==> config.mk <==
export PLATFORM = asap7
export DESIGN_NAME = id_ctrl_stall
export DESIGN_NICKNAME = d
export VERILOG_FILES = /design/src/rtl/id_ctrl_stall.sv
export SDC_FILE = /design/constraint.sdc
export NUM_CORES = 1
export LEC_CHECK = 0
export CAP_MARGIN = 30
export CORE_MARGIN = 1.2
export CORE_UTILIZATION = 52
export CORNER = BC
export DETAILED_ROUTE_END_ITERATION = 10
export DONT_BUFFER_PORTS = 1
export PLACE_DENSITY = 0.69
export SYNTH_ARGS = -nofsm -noshare
export SYNTH_HDL_FRONTEND = slang
export SYNTH_SLANG_ARGS = --single-unit
==> constraint.sdc <==
# times in ps, capacitances in fF
create_clock -name clk -period 249 [get_ports clk]
set_input_delay 24.9 -clock clk [delete_from_list [all_inputs] [get_ports clk]]
set_output_delay 24.9 -clock clk [all_outputs]
set_load 3 [all_outputs]
==> src/rtl/id_ctrl_stall.sv <==
// ============================================================================
//  Module      : id_ctrl_stall
//  Description : ID-stage decode (EXTOp/NPCOp/RegWrite) plus D-stage stall
//                generation for load-use hazards and multi-cycle mult/div.
//                Optional macro IDC_DIV_EN enables div/divu decode and issue.
//  Revision    : 1.0 - initial release
// ============================================================================
`default_nettype none

module id_ctrl_stall #(
    parameter int MULT_CYCLES = 5,
    parameter int DIV_CYCLES  = 10,
    parameter int CNT_W       = 4
) (
    input  logic        clk,
    input  logic        reset,
    input  logic [31:0] instr_d,
    input  logic [31:0] rd2_d,
    output logic [1:0]  EXTOp,
    output logic [3:0]  NPCOp,
    output logic        RegWrite,
    output logic        Stall,
    output logic        md_start,
    output logic        md_busy
);

    localparam logic [5:0] c_op_rtype  = 6'h00;
    localparam logic [5:0] c_op_regimm = 6'h01;
    localparam logic [5:0] c_op_j      = 6'h02;
    localparam logic [5:0] c_op_jal    = 6'h03;
    localparam logic [5:0] c_op_beq    = 6'h04;
    localparam logic [5:0] c_op_bne    = 6'h05;
    localparam logic [5:0] c_op_blez   = 6'h06;
    localparam logic [5:0] c_op_bgtz   = 6'h07;

    localparam logic [3:0] c_npc_pc4  = 4'd0;
    localparam logic [3:0] c_npc_beq  = 4'd1;
    localparam logic [3:0] c_npc_j    = 4'd2;
    localparam logic [3:0] c_npc_jr   = 4'd3;
    localparam logic [3:0] c_npc_jalr = 4'd4;
    localparam logic [3:0] c_npc_bne  = 4'd5;
    localparam logic [3:0] c_npc_bgtz = 4'd6;
    localparam logic [3:0] c_npc_blez = 4'd7;
    localparam logic [3:0] c_npc_bgez = 4'd8;
    localparam logic [3:0] c_npc_bltz = 4'd9;

    localparam logic [1:0] c_ext_sign = 2'b00;
    localparam logic [1:0] c_ext_zero = 2'b01;
    localparam logic [1:0] c_ext_lui  = 2'b10;

    localparam logic [CNT_W-1:0] c_mult_lat = CNT_W'(MULT_CYCLES);
    localparam logic [CNT_W-1:0] c_div_lat  = CNT_W'(DIV_CYCLES);

    logic [5:0] w_op;
    logic [5:0] w_func;
    logic [4:0] w_rs;
    logic [4:0] w_rt;
    logic       w_unused_fields;

    assign w_op            = instr_d[31:26];
    assign w_rs            = instr_d[25:21];
    assign w_rt            = instr_d[20:16];
    assign w_func          = instr_d[5:0];
    assign w_unused_fields = ^instr_d[15:6];

    logic [1:0] w_ext;
    logic [3:0] w_npc;
    logic       w_rw;
    logic       w_is_load;
    logic       w_uses_rs;
    logic       w_uses_rt;
    logic       w_md_op;
    logic       w_is_div;
    logic       w_md_use;

    always_comb begin
        w_ext     = c_ext_sign;
        w_npc     = c_npc_pc4;
        w_rw      = 1'b0;
        w_is_load = 1'b0;
        w_uses_rs = 1'b0;
        w_uses_rt = 1'b0;
        w_md_op   = 1'b0;
        w_is_div  = 1'b0;
        w_md_use  = 1'b0;
        case (w_op)
            c_op_rtype: begin
                case (w_func)
                    6'h00, 6'h02, 6'h03: begin
                        w_rw      = 1'b1;
                        w_uses_rt = 1'b1;
                    end
                    6'h04, 6'h06, 6'h07,
                    6'h20, 6'h21, 6'h22, 6'h23,
                    6'h24, 6'h25, 6'h26, 6'h27,
                    6'h2A, 6'h2B: begin
                        w_rw      = 1'b1;
                        w_uses_rs = 1'b1;
                        w_uses_rt = 1'b1;
                    end
                    6'h08: begin
                        w_npc     = c_npc_jr;
                        w_uses_rs = 1'b1;
                    end
                    6'h09: begin
                        w_npc     = c_npc_jalr;
                        w_rw      = 1'b1;
                        w_uses_rs = 1'b1;
                    end
                    6'h0A: begin
                        w_rw      = (rd2_d == 32'd0);
                        w_uses_rs = 1'b1;
                        w_uses_rt = 1'b1;
                    end
                    6'h10, 6'h12: begin
                        w_rw     = 1'b1;
                        w_md_use = 1'b1;
                    end
                    6'h11, 6'h13: begin
                        w_uses_rs = 1'b1;
                        w_md_use  = 1'b1;
                    end
                    6'h18, 6'h19: begin
                        w_uses_rs = 1'b1;
                        w_uses_rt = 1'b1;
                        w_md_op   = 1'b1;
                        w_md_use  = 1'b1;
                    end
`ifdef IDC_DIV_EN
                    6'h1A, 6'h1B: begin
                        w_uses_rs = 1'b1;
                        w_uses_rt = 1'b1;
                        w_md_op   = 1'b1;
                        w_is_div  = 1'b1;
                        w_md_use  = 1'b1;
                    end
`endif
                    default: ;
                endcase
            end
            c_op_regimm: begin
                // Unsupported rt values leave everything at the harmless defaults.
                if (w_rt == 5'b00001) begin
                    w_npc     = c_npc_bgez;
                    w_uses_rs = 1'b1;
                end else if (w_rt == 5'b00000) begin
                    w_npc     = c_npc_bltz;
                    w_uses_rs = 1'b1;
                end
            end
            c_op_j:   w_npc = c_npc_j;
            c_op_jal: begin
                w_npc = c_npc_j;
                w_rw  = 1'b1;
            end
            c_op_beq, c_op_bne: begin
                w_npc     = (w_op == c_op_beq) ? c_npc_beq : c_npc_bne;
                w_uses_rs = 1'b1;
                w_uses_rt = 1'b1;
            end
            c_op_blez, c_op_bgtz: begin
                w_npc     = (w_op == c_op_blez) ? c_npc_blez : c_npc_bgtz;
                w_uses_rs = 1'b1;
            end
            6'h08, 6'h09, 6'h0A, 6'h0B: begin
                w_rw      = 1'b1;
                w_uses_rs = 1'b1;
            end
            6'h0C, 6'h0D, 6'h0E: begin
                w_ext     = c_ext_zero;
                w_rw      = 1'b1;
                w_uses_rs = 1'b1;
            end
            6'h0F: begin
                w_ext = c_ext_lui;
                w_rw  = 1'b1;
            end
            6'h20, 6'h21, 6'h23, 6'h24, 6'h25: begin
                w_rw      = 1'b1;
                w_is_load = 1'b1;
                w_uses_rs = 1'b1;
            end
            6'h28, 6'h29, 6'h2B: begin
                w_uses_rs = 1'b1;
                w_uses_rt = 1'b1;
            end
            default: ;
        endcase
    end

    logic             r_load_e_q;
    logic             r_load_e_d;
    logic [4:0]       r_dst_e_q;
    logic [4:0]       r_dst_e_d;
    logic [CNT_W-1:0] r_cnt_q;
    logic [CNT_W-1:0] r_cnt_d;
    logic             r_md_start_q;
    logic             r_md_start_d;

    logic w_load_use;
    logic w_md_stall;
    logic w_stall;
    logic w_issue;

    assign w_load_use = r_load_e_q && (r_dst_e_q != 5'd0) &&
                        ((w_uses_rs && (w_rs == r_dst_e_q)) ||
                         (w_uses_rt && (w_rt == r_dst_e_q)));
    assign w_md_stall = w_md_use && (r_cnt_q != '0);
    assign w_stall    = w_load_use || w_md_stall;
    assign w_issue    = w_md_op && !w_stall;

    always_comb begin
        r_load_e_d   = 1'b0;
        r_dst_e_d    = r_dst_e_q;
        r_md_start_d = w_issue;
        if (!w_stall) begin
            r_load_e_d = w_is_load;
            r_dst_e_d  = w_rt;
        end
        if (w_issue) begin
            r_cnt_d = w_is_div ? c_div_lat : c_mult_lat;
        end else if (r_cnt_q != '0) begin
            r_cnt_d = r_cnt_q - 1'b1;
        end else begin
            r_cnt_d = '0;
        end
    end

    always_ff @(posedge clk) begin
        if (reset) begin
            r_load_e_q   <= 1'b0;
            r_dst_e_q    <= 5'd0;
            r_cnt_q      <= '0;
            r_md_start_q <= 1'b0;
        end else begin
            r_load_e_q   <= r_load_e_d;
            r_dst_e_q    <= r_dst_e_d;
            r_cnt_q      <= r_cnt_d;
            r_md_start_q <= r_md_start_d;
        end
    end

    // A stalled instruction must not redirect fetch or commit a write.
    assign EXTOp    = w_ext;
    assign NPCOp    = w_stall ? c_npc_pc4 : w_npc;
    assign RegWrite = w_rw && !w_stall;
    assign Stall    = w_stall;
    assign md_start = r_md_start_q;
    assign md_busy  = (r_cnt_q != '0);

endmodule

`default_nettype wire

Word level (Yosys, flattened, before mapping):

Cells that the tools add are included.
Widths: inputs -> output; s select.

* flip-flop bits (word level): 11
* input bits: 66
* output and inout port bits: 10
* word-level logic and storage cells: 111

* $add $sub $neg: 1
* eq/ne operators: 50
* muxes and demuxes: 23
* bitwise logic cells: 1
* reductions and logical operators: 31

Operators with widths (number)
* $eq 6x6->1 const B: 18
* $eq 6x4->1 const B: 11
* $reduce_or 19->1: 3
* $eq 6x3->1 const B: 7
* $eq 6x5->1 const B: 6
* $logic_not 32->1: 1
* $eq 6x2->1 const B: 4
* $pmux 4 s5: 1
* $reduce_or 20->1: 1
* $reduce_or 14->1: 1
* $logic_not 6->1: 2
* $mux 4: 3
* $eq 5x5->1: 2
* $mux 1: 10
* $reduce_or 2->1: 5
* $reduce_or 5->1: 2
* $mux 3: 3
* $logic_and 1x1->1: 7
* $eq 6x1->1 const B: 1
* $pmux 1 s2: 3
* $pmux 3 s2: 1
* $reduce_or 3->1: 2
* $reduce_or 6->1: 1
* $eq 5x1->1 const B: 1
* 9 further kinds: 10

Logic depth before layout (Yosys ltp):

Gate-level depths: netlist of the first run.

* depth in word-level cells: 11
* depth in mapped cells: 9
* mapped depth without buffers: 7

Worst setup path after synthesis of the first run:

OpenSTA, ideal clock, no wires.

* path kind: reg2out
* start point: register r_dst_e_q[4]
* end point: output port RegWrite
* data arrival time: 215.2 ps
* setup slack: 8.9 ps
* cell stages (with the launch flop): 8
* cells stage by stage: DFFHQNx1 XNOR2x2 AO221x1 AO221x1 OR3x1 AO21x1 AND2x2 OA211x2

* longest elaborated chain between the ends: 7

RTL lines
* start: declaration: RTL line 193 `logic [4:0] r_dst_e_q;`
* start signal: assignment: RTL line 237 `r_dst_e_q <= r_dst_e_d;`
* $eq 5x5->1 (on tied branches): RTL line 206, 207
* $logic_and 1x1->1 (on tied branches): RTL line 206, 207
* $logic_or 1x1->1: RTL line 206 `((w_uses_rs && (w_rs == r_dst_e_q)) ||`
* $logic_and 1x1->1 (*): RTL line 205 `assign w_load_use = r_load_e_q && (r_dst_e_q != 5'd0) &&`
* $logic_or 1x1->1 (*): RTL line 209 `assign w_stall = w_load_use || w_md_stall;`
* $logic_not 1->1 (*): RTL line 246 `assign RegWrite = w_rw && !w_stall;`
* $logic_and 1x1->1 (*): RTL line 246
* end: declaration: RTL line 21 `output logic RegWrite,`

Every way passes the cells marked *; elsewhere a longest branch is shown, timed or not.

Final worst setup path of the first run:

Same ends and word-level chain as after synthesis.

==> impl_metrics.ini, run 1 <==
[worst_setup_path]
largest_stage_delay_worst_path_ps = 42
worst-path-max-fanout = 2
critical-path-top-delay-family = compound AO/OA/AOI/OAI gates
cell_type_of_the_slowest_stage_on_the_worst_timing_path = DFFHQNx1
startpoint_type = flip-flop
cpMostUsedCell = AO221x1
critPathBufInv = 0
r2r-start = r_dst_e_q[4]
timing.setup.critical_path_class = reg -> out
setup.worst_path.end_class = output port
crit_path_start = r_dst_e_q[4]
crit_arrival_ps = 233
timing.critical_path.cells = XNOR2x2 -> AO221x1 -> AO221x1 -> OR3x1 -> AO21x2 -> AND2x4 -> OA211x2
required_ps = 224

[routing]
post_drt_via_cell_ratio = 7.66
drt-wirelength-per-cell_um = 2.10
vias = 1600
dr.pass1.iters = 4
route.detailed.drc = 0
drt_first_iter_violations = 14
routed_wl_um = 439
number_of_nets_with_antenna_violations_after_routing = 0

[finish]
drive_gt1_share_pct = 32.3
final_net_count = 234
syn_to_final_growth_pct = 11.0
antennaDiodeCount = 0

[sta]
finalClockSkew_ps = 1.85
fin_worst_hold_slack_ps = 0.379
slew_headroom_pct = 86.2
finalCritPeriodShare_pct = 104
period_needed_ps = 258
worst_slew_pin_slew_ps = 44.2
rsz0062_at_grt = yes
report.final.hold_viol_count = 0
setup-tns-final_ps = -30.9
timing.fmax_ghz = 3.88
finalWorstSetupSlack_ps = -8.77
final_max_slew_viol_count = 0
finalSetupViolCount = 5

[floorplanning]
dieWidth_um = 8.38
fp.dieArea_um2 = 70.2
die_h_um = 8.38
core.rowCount = 21
initial_utilization_pct = 55.7
core_region_area_um2 = 33.4
top_level_ports = 76

[yosys]
syn-instance-count = 158
yosys.area.top_type_share_pct = 17.3
post_synth_instance_area_um2 = 18.6
postSynth.asyncResetShare_pct = 0
postSynthNetCount = 224
post_synthesis_cell_type_with_the_largest_combined_area = DFFHQNx1
syn_avg_cell_area_um2 = 0.118
synth_top_flop_cell = DFFHQNx1
yosys.cell_types.count = 34
synth_sequential_area_ratio_pct = 17.3
ys_top_cells_by_area = DFFHQNx1, OR4x1, AOI221x1, NOR2x1, XNOR2x2
synth_seq_cells = 11
ys_warnings = 1
synth_top_cells_by_count = INVx1, OR4x1, DFFHQNx1, NOR2x1, AO21x1
cell_with_the_most_instances_after_synthesis = INVx1

[global_route]
globalRouteTotalUtil_pct = 7.73
grt_pass1_wl_um = 701
number_of_global_route_vias_before_repair = 1568
grt-ovfl-total = 0
grt_max_degree = 14

[clock_tree]
worst_setup_hold_path_clk_slew_ps = 16
clk_root_buffer_cell = BUFx2
cts_made_buffers = 3
tritoncts = done
ctsHtreeMaxLevel = 1
cts_num_sinks = 11
clk_latency_ps = 30
clockBufferDepth = 2

[min_path]
timing.hold.worst.start = instr_d[19]
hold_path_class = in -> reg

[power_and_ir_drop]
power_leakage_uw = 0.0126
p_per_area_mw_per_mm2 = 8190
peakVddDrop_v = 0.00469

[placed_design]
dp_hpwl_um = 366
gp_congestion = 0.520
portBuffers = 0

[run]
timing.max_cap.violations = 0

[status]
outcome = finished, violations left
failing_checks = negative setup slack
==> metrics by stage <==
step                instance area, um2  cells  worst slack, ps  total power [uW]  util, %
floorplan                         18.6    158             8.94               127        -
global placement                  19.3    195             20.8               123     58.0
detailed placement                19.3    195             19.3               123     58.0
CTS                               20.2    205            -8.07               169     60.6
global route                      20.6    209            -12.7               174     61.8
finish                            20.6    209            -8.77               169     61.8
==> repair_timing <==
item,CTS,global route
hold buffers,3,0
setup buffers,3,4
gates cloned,0,0
pin swaps,5,2
hold endpoints to repair,8,0
endpoints found under the setup margin,6,6
resized for setup,3,1
==> sequential cells by signal, summed over array words and instances (netlist names) <==
register	flops
r_dst_e_q	5
r_cnt_q	4
md_start	1
r_load_e_q	1
==> worst paths after layout <==
check,cells after the start,slack [ps],end
hold reg to reg,2,49,r_cnt_q[3]
setup reg to reg,9,29,r_cnt_q[2]
hold / removal,2,0.4,r_dst_e_q[3]
setup / recovery,7,-9,RegWrite
==> report_power, final <==
part / total [uW] / leakage (uW) / switching (uW) / internal (uW)
Clock: 43.6 / 0.000174 / 22.3 / 21.3
Combinational: 52.3 / 0.0106 / 24.3 / 28.0
Sequential: 73.1 / 0.00182 / 3.01 / 70.0
==> final cells by class <==
| class | instances | area (um2) |
|---|---|---|
| multi-input combinational | 123 | 14.0 |
| fill | 202 | 12.8 |
| sequential | 11 | 3.22 |
| tap | 42 | 1.22 |
| timing repair buffer | 13 | 1.15 |
| inverter | 16 | 0.714 |
| clock buffer | 4 | 0.292 |
==> routing by layer <==
layer | GRT usage [%] | routed length [um] | share of wire [%] | up-vias
M4 | 4.82 | 69 | 16 | 29
M7 | 0 | 0 | 0 | -
M1 | - | - | - | 623
M3 | 14.1 | 191 | 44 | 135
M5 | 3.95 | 34 | 7.7 | 0
M6 | 0 | 0 | 0 | 0
M2 | 15.5 | 144 | 33 | 813
==> layout by cell type, fill, tap and decap left out, drive strengths merged <==
cell    synthesis  layout
AND5            2       2
AO21           10      10
AND3            5       5
OA22            2       2
OR4            13      13
NAND3           1       1
AO22            1       1
OAI22           1       1
NOR2           11      11
OR5             7       7
AOI22           1       1
OR2             4       4
AOI221          5       5
XNOR2           6       6
OA211           5       5
NAND2           7       7
AND2            7       7
OA21            4       4
INV            16      16
AO32            3       3
AOI21           5       5
DFFHQN         11      11
BUF             8      17
OAI21           5       5
OR3             8       8
AO221           2       2
AOI211          4       4
AND4            4       4
==> kinds of logic (layout without fill, tap and decap cells) <==
| group | after synthesis | count (layout) | synth area share [%] |
|---|---|---|---|
| compound gates | 48 | 48 | 33.0 |
| xor+xnor | 6 | 6 | 5.18 |
| buf+inv | 24 | 33 | 8.01 |
| flops | 11 | 11 | 17.3 |
| simple gates | 69 | 69 | 36.6 |
Note: power is estimated with default switching activity, not from simulation.
==> run 2, diff against run 1 <==
- ABC_AREA: not set -> 1
==> run 2 against run 1 <==
Net effect:
- the run now ends clean
- final area is 36% higher
- synthesized cell count is 44% higher
- area after synthesis is 39% higher
- clock power is 3% higher
- sequential share of layout area is 4.2 points lower
- die area is 27% higher
- utilization is 2.0 points lower
- register-to-register slack better by 13 ps
- count of clock-buffer cells in the layout stayed put
- flip-flop and latch count stayed put
==> impl_metrics.ini, run 2 <==
[status]
outcome = complete, no violations

[global_route]
number_of_global_route_vias_before_repair = 1945
grt_max_degree = 10
grt-ovfl-total = 0
grt_pass1_wl_um = 807
globalRouteTotalUtil_pct = 6.97

[routing]
dr.pass1.iters = 3
drt_first_iter_violations = 42
routed_wl_um = 490
drt-wirelength-per-cell_um = 1.70
route.detailed.drc = 0
number_of_nets_with_antenna_violations_after_routing = 0
vias = 1875
post_drt_via_cell_ratio = 6.51

[yosys]
post_synthesis_cell_type_with_the_largest_combined_area = DFFHQNx1
synth_seq_cells = 11
synth_top_cells_by_count = INVx1, NOR2x1, NAND2x1
synth-compound-area-share_pct = 19.1
postSynth.asyncResetShare_pct = 0
cell_with_the_most_instances_after_synthesis = INVx1
yosys.area_share.xor_xnor_pct = 6.21
postSynthNetCount = 294
synth_sequential_area_ratio_pct = 12.4
yosys.cell_types.count = 34
syn-instance-count = 228
yosys.area.top_type_share_pct = 12.4
ys_top_cells_by_area = DFFHQNx1, NOR2x1, NAND2x1, NAND3x1, OAI21x1
dominant_combinational_cell_family_by_area_after_synthesis = simple AND/OR/NAND/NOR gates
post_synth_instance_area_um2 = 25.8
syn_avg_cell_area_um2 = 0.113
synth_top_flop_cell = DFFHQNx1
synthSimpleGateAreaFrac_pct = 52.5
ys_warnings = 1
synth_adder_area_share_pct = 0

[sta]
finalClockSkew_ps = 1.63
fin_worst_hold_slack_ps = 9.39
finalCritPeriodShare_pct = 98.2
final_max_slew_viol_count = 0
timing.fmax_ghz = 4.09
rsz0062_at_grt = yes
report.final.hold_viol_count = 0
period_needed_ps = 245
slew_headroom_pct = 80.4
finalSetupViolCount = 0
worst_slew_pin_slew_ps = 62.6

[clock_tree]
cts_num_sinks = 11
clockBufferDepth = 2
clk_latency_ps = 30
clk_root_buffer_cell = BUFx2
worst_setup_hold_path_clk_slew_ps = 16
tritoncts = done
ctsHtreeMaxLevel = 1
cts_made_buffers = 3

[worst_setup_path]
timing.reg2reg.setup_slack_ps = 42
required_ps = 224
timing.setup.critical_path_class = reg -> out
critPathBufInv = 1
r2r-start = r_dst_e_q[3]
cell_type_of_the_slowest_stage_on_the_worst_timing_path = DFFHQNx1
timing.critical_path.cells = XNOR2x2 -> INVx2 -> AND4x1 -> NAND2x1 -> AOI21x1 -> OAI21x1 -> NAND2x2 -> NOR2x2
critical-path-top-delay-family = simple AND/OR/NAND/NOR gates
crit_arrival_ps = 220
startpoint_type = flip-flop
setup.worst_path.end_class = output port
worst-path-max-fanout = 5
crit_path_start = r_dst_e_q[3]
largest_stage_delay_worst_path_ps = 50

[floorplanning]
core_region_area_um2 = 47.0
dieWidth_um = 9.45
core.rowCount = 25
fp.dieArea_um2 = 89.3
initial_utilization_pct = 54.9
top_level_ports = 76
die_h_um = 9.45

[finish]
drive_gt1_share_pct = 31.1
final_cell_area_um2 = 28.1
finalCoreUtilization_pct = 59.8
num-fill-cells = 265
registers.top_by_ff_count = r_dst_e_q
final_net_count = 305
antennaDiodeCount = 0
number_of_flip_flops_under_the_largest_register_name = 5
reg_top3 = r_dst_e_q: 5 flops, r_cnt_q: 4 flops
syn_to_final_growth_pct = 8.75
final_common_cell = INVx1
mostFrequentLayoutCells = INVx1, NOR2x1, NAND2x1

[min_path]
hold_path_class = in -> reg
timing.hold.worst.start = reset

[run]
timing.max_cap.violations = 0

[placed_design]
gp_congestion = 0.515
dp_hpwl_um = 439
detailed_place.area_um2 = 26.8
portBuffers = 0

[power_and_ir_drop]
peakVddDrop_v = 0.00126
p_per_area_mw_per_mm2 = 7070
finalPower_uw = 199
power_leakage_uw = 0.0179
## run 2: cells by family after synthesis
group,after synthesis
xor gates and xnor gates,10
DFF,11
and+or+nand+nor,122
buffers and inverters,43
AOI/OAI and AO/OA,42
## run 2: timing repair
action	4_1_cts	5_1_grt
setup buffers	0	3
gates resized for setup	1	3
hold endpoints to repair	7	0
endpoints found under the setup margin	1	2
hold buffers	6	0
pin swaps	0	8
## run 2: layer usage
metal  GRT usage (%)  vias up  wire [um]
M7                 0        -          0
M6                 0        0          0
M5              5.21        0         64
M4              2.02       50         48
M3              13.0      124        213
M2              14.1      932        163
M1                 -      769          -
## run 2: cell type report
class / instances / area, um2 / share of cell area (%)
repair buffers: 11 / 0.875 / 3.11
clock buffers: 4 / 0.292 / 1.04
flip-flops and latches: 11 / 3.21 / 11.4
multi-input cells: 174 / 20.4 / 72.4
inverters: 38 / 1.91 / 6.80
well taps: 50 / 1.46 / 5.19
## run 2: final timing paths
check                                    end  cells after the start
worst min-delay path              r_load_e_q                      2
worst min register to register    r_cnt_q[3]                      2
worst max-delay path                RegWrite                      8
worst max register to register  r_dst_e_q[4]                     10
## run 2: per-stage QoR
step	setup TNS [ps]	setup slack, ps	cells
final	0	4.41	288
after global routing	-7.17	-4.40	288
after CTS	-1.98	-1.98	285
after detailed placement	0	31.3	275
after global placement	0	32.1	275
after floorplan	0	40.9	228
## run 2: report_power, final
part | total [uW] | switching, uW | internal, uW
Combinational | 79.9 | 45.3 | 34.6
Sequential | 73.9 | 3.95 | 69.9
Clock | 44.8 | 23.5 | 21.3
Total | 199 | 72.8 | 126
==> run 3, diff against run 2 <==
- SETUP_SLACK_MARGIN: not set -> 15.0
- clock period: 249 -> 240 ps (I/O delays scaled with it)
==> run 3 against run 2 <==
Net effect:
- clock power is 3% higher
- highest routed layer unchanged
- clock skew is 0.36 ps higher
- worst hold slack got worse by 0.63 ps
- flip-flop and latch count did not move
- total power is 3.4% higher
- critical path depth unchanged
- combinational power rose by 3.4%
- via count fell by 0.85%
- count of clock-buffer cells in the layout unchanged
- sequential power grew 3.5%
- setup slack worse by 2.9 ps
- global-route usage shrank 0.12 points
==> impl_metrics.ini, run 3 (synthesized netlist as in run 2, its figures left out) <==
[sta]
report.final.hold_viol_count = 0
finalClockSkew_ps = 1.99
timing.fmax_ghz = 4.19
worst_slew_pin_slew_ps = 54.1
final_max_slew_viol_count = 0
fin_worst_hold_slack_ps = 8.76
slew_headroom_pct = 83.1
period_needed_ps = 239
finalSetupViolCount = 0
rsz0062_at_grt = yes
finalCritPeriodShare_pct = 99.4
setup-tns-final_ps = 0

[power_and_ir_drop]
finalPower_uw = 205
peakVddDrop_v = 0.00139
net-switching-power_uw = 74.2
pwr-share-seq_pct = 37.3
swShare_pct = 36.1
share_comb_of_total_power_pct = 40.2
internal-power_uw = 131
p_per_area_mw_per_mm2 = 7340
power_frac_clock_pct = 22.5
power_leakage_uw = 0.0178

[clock_tree]
ctsHtreeMaxLevel = 1
cts_num_sinks = 11
tritoncts = done
worst_setup_hold_path_clk_slew_ps = 16
clk_latency_ps = 30
clockBufferDepth = 2
cts_made_buffers = 3
clk_root_buffer_cell = BUFx2

[routing]
number_of_nets_with_antenna_violations_after_routing = 0
drt_first_iter_violations = 47
drt-wirelength-per-cell_um = 1.67
vias = 1859
dr.pass1.iters = 2
routed_wl_um = 484
post_drt_via_cell_ratio = 6.43
route.detailed.drc = 0

[floorplanning]
top_level_ports = 76
fp.dieArea_um2 = 89.3
initial_utilization_pct = 54.9
die_h_um = 9.45
dieWidth_um = 9.45
core_region_area_um2 = 47.0
core.rowCount = 25

[worst_setup_path]
startpoint_type = flip-flop
critPathBufInv = 2
timing.setup.critical_path_class = reg -> out
critical-path-top-delay-family = simple AND/OR/NAND/NOR gates
crit_arrival_ps = 215
worst_r2r_endpoint = r_dst_e_q[2]
largest_stage_delay_worst_path_ps = 49
crit_path_start = r_dst_e_q[3]
r2r-start = r_dst_e_q[3]
timing.reg2reg.setup_slack_ps = 31
setup.worst_path.end_class = output port
worst_r2r_path_depth = 10
required_ps = 216
timing.critical_path.cells = XNOR2x2 -> INVx1 -> AND4x1 -> NAND2x1 -> AOI21x1 -> OAI21x1 -> NAND2x2 -> BUFx4f
worst-path-max-fanout = 4
cell_type_of_the_slowest_stage_on_the_worst_timing_path = DFFHQNx1

[finish]
mostFrequentLayoutCells = INVx1, NOR2x1, NAND2x1
antennaDiodeCount = 0
final_net_count = 306
final_cell_area_um2 = 28.0
reg_top3 = r_dst_e_q: 5 flops, r_cnt_q: 4 flops
final_common_cell = INVx1
number_of_flip_flops_under_the_largest_register_name = 5
num-fill-cells = 289
drive_gt1_share_pct = 30.5
registers.top_by_ff_count = r_dst_e_q
syn_to_final_growth_pct = 8.29
finalCoreUtilization_pct = 59.5

[status]
outcome = complete, no violations

[min_path]
whs_endpoint = r_load_e_q
timing.hold.worst.start = reset
worst_hold_path.num_cells = 2
hold_path_class = in -> reg

[global_route]
grt_pass1_wl_um = 799
globalRouteTotalUtil_pct = 6.85
number_of_global_route_vias_before_repair = 1906
grt-ovfl-total = 0
grt_max_degree = 10

[placed_design]
dp_hpwl_um = 430
portBuffers = 0
gp_congestion = 0.512
detailed_place.area_um2 = 27.0

[run]
timing.max_cap.violations = 0
-- run 3: changes by cell type in the layout (fill, tap and decap cells not counted), sizes merged --
cell  previous run  this run
BUF             15        16
-- run 3: worst max path at each step --
stage	to	slack [ps]	depth (start not counted)
final	Stall	1	8
after floorplan	NPCOp[1]	33	5
after CTS	Stall	1	8
after detailed placement	md_start	32	10
after global routing	Stall	-5	8
after global placement	md_start	32	10
-- run 3: cell type report --
cell class	count	area (um2)	share of cell area (%)
clock buffer	4	0.292	1.04
sequential	11	3.21	11.5
timing repair buffer	12	0.991	3.54
inverter	38	1.90	6.77
tap	50	1.46	5.21
multi-input combinational	174	20.1	72.0
-- run 3: routing by layer --
layer	routed length (um)	track usage, %	up-vias
M2	176	14.6	933
M6	0	0	0
M5	65	4.97	0
M7	0	0	-
M3	202	12.0	103
M1	-	-	772
M4	39	2.21	51
-- run 3: metrics by stage --
stage | setup WS [ps] | cells
2_1_floorplan | 32.8 | 228
3_3_place_gp | 32.3 | 277
3_5_place_dp | 31.7 | 277
4_1_cts | 1.09 | 288
5_1_grt | -5.44 | 289
6_report | 1.46 | 289
-- run 3: power by group through the flow --
stage | clock network, uW | registers [uW] | logic [uW]
detailed placement | 0 | 78.8 | 79.2
floorplan | 0 | 78.3 | 76.7
global placement | 0 | 78.8 | 79.1
global route | 48.8 | 76.8 | 86.9
finish | 46.3 | 76.5 | 82.6
CTS | 46.1 | 76.6 | 83.0
-- run 3: timing repair --
| item | CTS | global route |
|---|---|---|
| setup buffers | 1 | 1 |
| endpoints found under the hold margin | 7 | 0 |
| pin swaps | 2 | 3 |
| resized for setup | 0 | 3 |
| hold buffers | 6 | 0 |
| endpoints found under the setup margin | 5 | 6 |
